[src/rtl/updown_counter_pkg.sv]
// rtl/updown_counter_pkg.sv - shared encodings and helpers for the up/down counter
package updown_counter_pkg;

  localparam logic CNT_UP    = 1'b1;
  localparam logic CNT_DN    = 1'b0;
  localparam logic MODE_WRAP = 1'b0;
  localparam logic MODE_SAT  = 1'b1;

  function automatic int unsigned clamp(input int unsigned val, input int unsigned max);
    return (val > max) ? max : val;
  endfunction

endpackage

[src/rtl/cnt_prescaler.sv]
// rtl/cnt_prescaler.sv - divides en into one tick per PRESCALE enabled cycles
module cnt_prescaler #(
  parameter int PRESCALE = 1
) (
  input  logic clk,
  input  logic rst,
  input  logic en,
  input  logic clr,
  output logic tick
);

  // With PRESCALE=1 pre_cnt never leaves 0, so tick degenerates to en.
  localparam int PW = (PRESCALE > 1) ? $clog2(PRESCALE) : 1;
  localparam logic [PW-1:0] TERM = PW'(PRESCALE - 1);

  logic [PW-1:0] pre_cnt;

  assign tick = en && (pre_cnt == TERM);

  always_ff @(posedge clk) begin
    if (rst || clr) begin
      pre_cnt <= '0;
    end else if (en) begin
      pre_cnt <= tick ? '0 : pre_cnt + 1'b1;
    end
  end

endmodule

[src/rtl/updown_counter_param.sv]
// rtl/updown_counter_param.sv - up/down counter with modulus, load, wrap/saturate, prescaler
// Optional compare output enabled by defining UPDN_CNT_MATCH_EN.
module updown_counter_param
  import updown_counter_pkg::*;
#(
  parameter int WIDTH    = 8,
  parameter int MAX_VAL  = (1 << WIDTH) - 1,
  parameter int PRESCALE = 1
) (
  input  logic             clk,
  input  logic             rst,
  input  logic             en,
  input  logic             up_dn,
  input  logic             sat_mode,
  input  logic             load,
  input  logic [WIDTH-1:0] load_val,
`ifdef UPDN_CNT_MATCH_EN
  input  logic [WIDTH-1:0] cmp_val,
  output logic             match,
`endif
  output logic [WIDTH-1:0] count,
  output logic             wrap,
  output logic             sat,
  output logic             at_max,
  output logic             at_min
);

  localparam logic [WIDTH:0] MAX_EXT = (WIDTH + 1)'(MAX_VAL);
  localparam logic [WIDTH:0] ONE_EXT = (WIDTH + 1)'(1);

  logic             tick;
  logic [WIDTH:0]   cnt_ext;
  logic [WIDTH:0]   nxt_ext;
  logic [WIDTH-1:0] count_nxt;
  logic             wrap_nxt;
  logic             sat_nxt;

  cnt_prescaler #(.PRESCALE(PRESCALE)) u_prescaler (
    .clk  (clk),
    .rst  (rst),
    .en   (en),
    .clr  (load),
    .tick (tick)
  );

  // One guard bit keeps +1 at a non-power-of-2 limit from silently rolling over.
  always_comb begin
    cnt_ext  = {1'b0, count};
    nxt_ext  = cnt_ext;
    wrap_nxt = 1'b0;
    sat_nxt  = 1'b0;
    if (load) begin
      nxt_ext = (WIDTH + 1)'(clamp(32'(load_val), MAX_VAL));
    end else if (tick) begin
      if (up_dn == CNT_UP) begin
        if (cnt_ext < MAX_EXT) begin
          nxt_ext = cnt_ext + ONE_EXT;
        end else if (sat_mode == MODE_SAT) begin
          sat_nxt = 1'b1;
        end else begin
          nxt_ext  = '0;
          wrap_nxt = 1'b1;
        end
      end else begin
        if (cnt_ext != '0) begin
          nxt_ext = cnt_ext - ONE_EXT;
        end else if (sat_mode == MODE_SAT) begin
          sat_nxt = 1'b1;
        end else begin
          nxt_ext  = MAX_EXT;
          wrap_nxt = 1'b1;
        end
      end
    end
    count_nxt = WIDTH'(nxt_ext);
  end

  always_ff @(posedge clk) begin
    if (rst) begin
      count <= '0;
      wrap  <= 1'b0;
      sat   <= 1'b0;
    end else begin
      count <= count_nxt;
      wrap  <= wrap_nxt;
      sat   <= sat_nxt;
    end
  end

`ifdef UPDN_CNT_MATCH_EN
  // Only a change of value can raise match, so a holding count never re-fires it.
  always_ff @(posedge clk) begin
    if (rst) begin
      match <= 1'b0;
    end else begin
      match <= (count_nxt != count) && (count_nxt == cmp_val);
    end
  end
`endif

  assign at_max = (cnt_ext == MAX_EXT);
  assign at_min = (count == '0);

endmodule

[config.mk]
export PLATFORM = asap7
export DESIGN_NAME = updown_counter_param
export DESIGN_NICKNAME = d
export VERILOG_FILES = /design/src/rtl/updown_counter_pkg.sv /design/src/rtl/cnt_prescaler.sv /design/src/rtl/updown_counter_param.sv
export SDC_FILE = /design/constraint.sdc
export NUM_CORES = 1
export LEC_CHECK = 0
export ABC_AREA = 1
export ABC_CLOCK_PERIOD_IN_PS = 200
export BUFFER_PORTS_ARGS = -buffer_cell BUFx2_ASAP7_75t_R
export CELL_PAD_IN_SITES_DETAIL_PLACEMENT = 0
export CELL_PAD_IN_SITES_GLOBAL_PLACEMENT = 2
export CORE_UTILIZATION = 31
export CORNER = BC
export CTS_CLUSTER_DIAMETER = 15
export CTS_CLUSTER_SIZE = 28
export DETAILED_ROUTE_END_ITERATION = 6
export PLACE_DENSITY = 0.85
export SLEW_MARGIN = 20
export SYNTH_ARGS = -nofsm -noshare
export SYNTH_HDL_FRONTEND = slang
export SYNTH_SLANG_ARGS = --single-unit
export TNS_END_PERCENT = 5
[constraint.sdc]
# times in ps, capacitances in fF
create_clock -name clk -period 200 [get_ports clk]
set_input_delay 20 -clock clk [delete_from_list [all_inputs] [get_ports clk]]
set_output_delay 20 -clock clk [all_outputs]
set_load 2 [all_outputs]
==> summary.txt <==
Status
  • Status: completed

Yosys
  • Top cell type's share of synthesized area: 0.1964
  • Adder-cell share of the synthesized area: 0
  • Synth top cells by count: AOI21x1 (23), INVx1 (18), AND2x2 (14), NAND2x1 (13), DFFHQNx1 (11)
  • Sequential share of the synthesized area: 0.1964
  • Syn Area/Cell: 0.1142 sq um
  • Ys async rst share: 0
  • Top cells by area, synth: DFFHQNx1 (20%), AOI21x1 (16%), AND2x2 (7.5%)
  • Synth Warn #: 1
  • Mapped cell area: ~16 sq um
  • Dominant cell type by area after synthesis: DFFHQNx1
  • Primary FF master, synth: DFFHQNx1
  • #FFs+latches synth: 11
  • Synth cell types: 24
  • Compound-Gate Fraction of Synth Area: 0.2973
  • Syn nets: ~160
  • Post-synthesis simple-gate area fraction: 0.3786
  • Syn Inst Count: between 100 and 150
  • Count leader, synth: AOI21x1
  • Largest family of logic cells by synthesized area: simple AND/OR/NAND/NOR gates
  • Xor/xnor share of the synthesized area: 0.009821

GRT
  • GRT Util Overall: 0.05053
  • Vias in the first global route: between 1k and 1.5k
  • First-pass GRT wire length: roughly 560 microns
  • Gr ovfl total: 0
  • Pin count of the biggest net entering global routing: 16

Timing
  • Tcrit/Tclk final: 0.9644
  • Final setup TNS: 0 ps
  • Fin crit period: between 150 and 200 ps
  • Final Hold Fails: 0
  • Worst Skew: approximately 1.5 ps
  • Relative slew slack: 0.7992
  • Fmax: just over 5000 MHz
  • Setup Viol. Count Final: 0
  • Fin. max-slew vios: 0
  • Hold slack final: around 3.9 ps
  • Worst-Margin Slew: about 64 ps
  • RSZ-0062 raised after global routing: no

Pwr
  • VDD IR-drop max: between 0.002 and 0.0025 V
  • Pleak: around 12 nW
  • Power Density: 13160 nW/um^2
  • Tot Pwr: roughly 0.26 mW

CTS
  • CTS HTree Levels: 1
  • Worst-Skew Late Latency: approximately 30 ps
  • Num CTS Buffers: 3
  • Post-CTS Resized: 0
  • Sink Count: 11
  • Clock edge transition at the registers on the reported setup and hold paths: ~16 ps
  • Hold buffers post-CTS: 0
  • Setup Buffers After CTS: 0
  • CTS max path bufs: 2
  • CTS root buffer: BUFx2
  • CTS tree: built

Placement
  • Inst Count DP: 223
  • DP Wirelength: 278.6 microns
  • GPL Wtd Cong: between 0.4 and 0.5
  • Dpl cell area: between 15 and 20 sq um
  • Input/output buffers: 25

Layout
  • Filler cells: 264
  • Final Non-Filler Cells: 227
  • Area grow syn2layout: 22.94%
  • Share of cells above drive strength 1: 0.4057
  • Finished Cell Area: about 20 sq um
  • Nets: 190
  • Antenna cells: 0

Floorplanning
  • Core area: between 50 and 60 sq um
  • Initial Util: 0.3239
  • Core Rows: 26
  • I/O pin cnt: 26
  • Die ar.: between 80 and 90 sq um
  • Die X: 9.257 microns
  • DIE HEIGHT: between 9 and 10 microns

Routing
  • Top layer in use: M5
  • M4 WL: roughly 15 microns
  • Residual DRC: 0
  • Drt first pass iters: 2
  • ANT nets after route: 0
  • WL M2: roughly 120 microns
  • WL per Instance: between 1 and 1.5 microns
  • Routed wl M3: 168 microns
  • Starting DRT DRC Count: 23
  • Vias per cell: 5.485
  • Vias: approximately 1.2k
  • Post-Route WL: 331 microns

Worst hold path
  • Min-Delay Path Class: in -> reg

Critical path
  • Largest stage delay, worst path: ~57 ps
  • CP required: around 220 ps
  • Crit Path Category: reg -> reg
  • Flop2flop setup slack: 7 ps
  • Crit path DAT: roughly 210 ps
  • CP dominant cell by count: AOI21x1
  • Cell Chain, Critical Path: NOR2x2 -> NAND2x2 -> NOR2x2 -> INVx2 -> AOI21x1 -> AOI21x1 -> AOI21x1 -> AOI21x1
  • Critical path fanouts, max: 7
  • Critical path capture point type: register
  • CP Launch Type: register
  • Slowest-stage cell, CP: DFFHQNx1

Run
  • Max-Cap Viols: 0
[per-stage QoR]
stage | util | setup slack (ps)
final | 0.3982 | 7.124
after global routing | 0.3982 | 0.8986
after CTS | 0.3982 | 7.577
after detailed placement | 0.3924 | 5.078
after global placement | 0.3924 | 6.488
after floorplan | - | 1.541
[worst max-delay path, delay by kind of cell, from the launching register on]
family,cells,cell delay (ps)
AND/OR/NAND/NOR,3,49
buffers and inverters,1,7
flip-flops,1,57
AO/OA/AOI/OAI,4,67
[layer usage]
metal	vias to the layer above	track usage
M7	-	0
M6	0	0
M5	0	0.03008
M4	22	0.008971
M3	50	0.1059
M2	651	0.1003
M1	522	-
[cells by family (layout without fill, tap and decap cells)]
kind of cell | count (synthesis) | after routing
AND/OR/NAND/NOR | 57 | 57
AO/OA/AOI/OAI | 44 | 44
buffers and inverters | 30 | 62
flip-flops | 11 | 11
XOR/XNOR | 1 | 1
[layout make-up]
class / count / area, sq um / area share
Clock buffer: 4 / 0.2916 / 0.01452
Tap cell: 52 / 1.516 / 0.07553
Inverter: 23 / 1.108 / 0.05519
Timing Repair Buffer: 35 / 2.756 / 0.1373
Sequential cell: 11 / 3.208 / 0.1598
Multi-Input combinational cell: 102 / 11.20 / 0.5577
[final timing paths]
path                       start             endpoint  depth (start not counted)
min reg2reg  u_prescaler.pre_cnt  u_prescaler.pre_cnt                          2
max                     count[3]             count[6]                          8
max reg2reg             count[3]             count[6]                          8
min                           en  u_prescaler.pre_cnt                          3
[report_power, final]
part | leakage, nW | internal [mW] | switching (mW) | total (mW)
clock | 0.174 | 0.0265 | 0.0287 | 0.0553
sequential | 1.78 | 0.0885 | 0.00903 | 0.0976
combinational | 9.66 | 0.0468 | 0.0645 | 0.111
[sequential cells by signal, summed over array words and instances (netlist names)]
| register | flops |
|---|---|
| count | 8 |
| sat | 1 |
| u_prescaler.pre_cnt | 1 |
| wrap | 1 |
[cell usage in the layout, fill, tap and decap left out, types with 2 or more instances in the layout]
master and count:
NAND2x2 3, NAND3x1 2, BUFx3 9, INVx3 2, INVx2 3, AND3x1 4
AND2x2 14, NAND2x1 13, OA21x2 2, NOR2x2 6, NOR2x1 8, AO21x1 9
BUFx2 29, INVx1 18, AOI21x1 23, OAI21x1 9, NOR3x1 4, DFFHQNx1 11
Note: power is estimated with default switching activity, not from simulation.
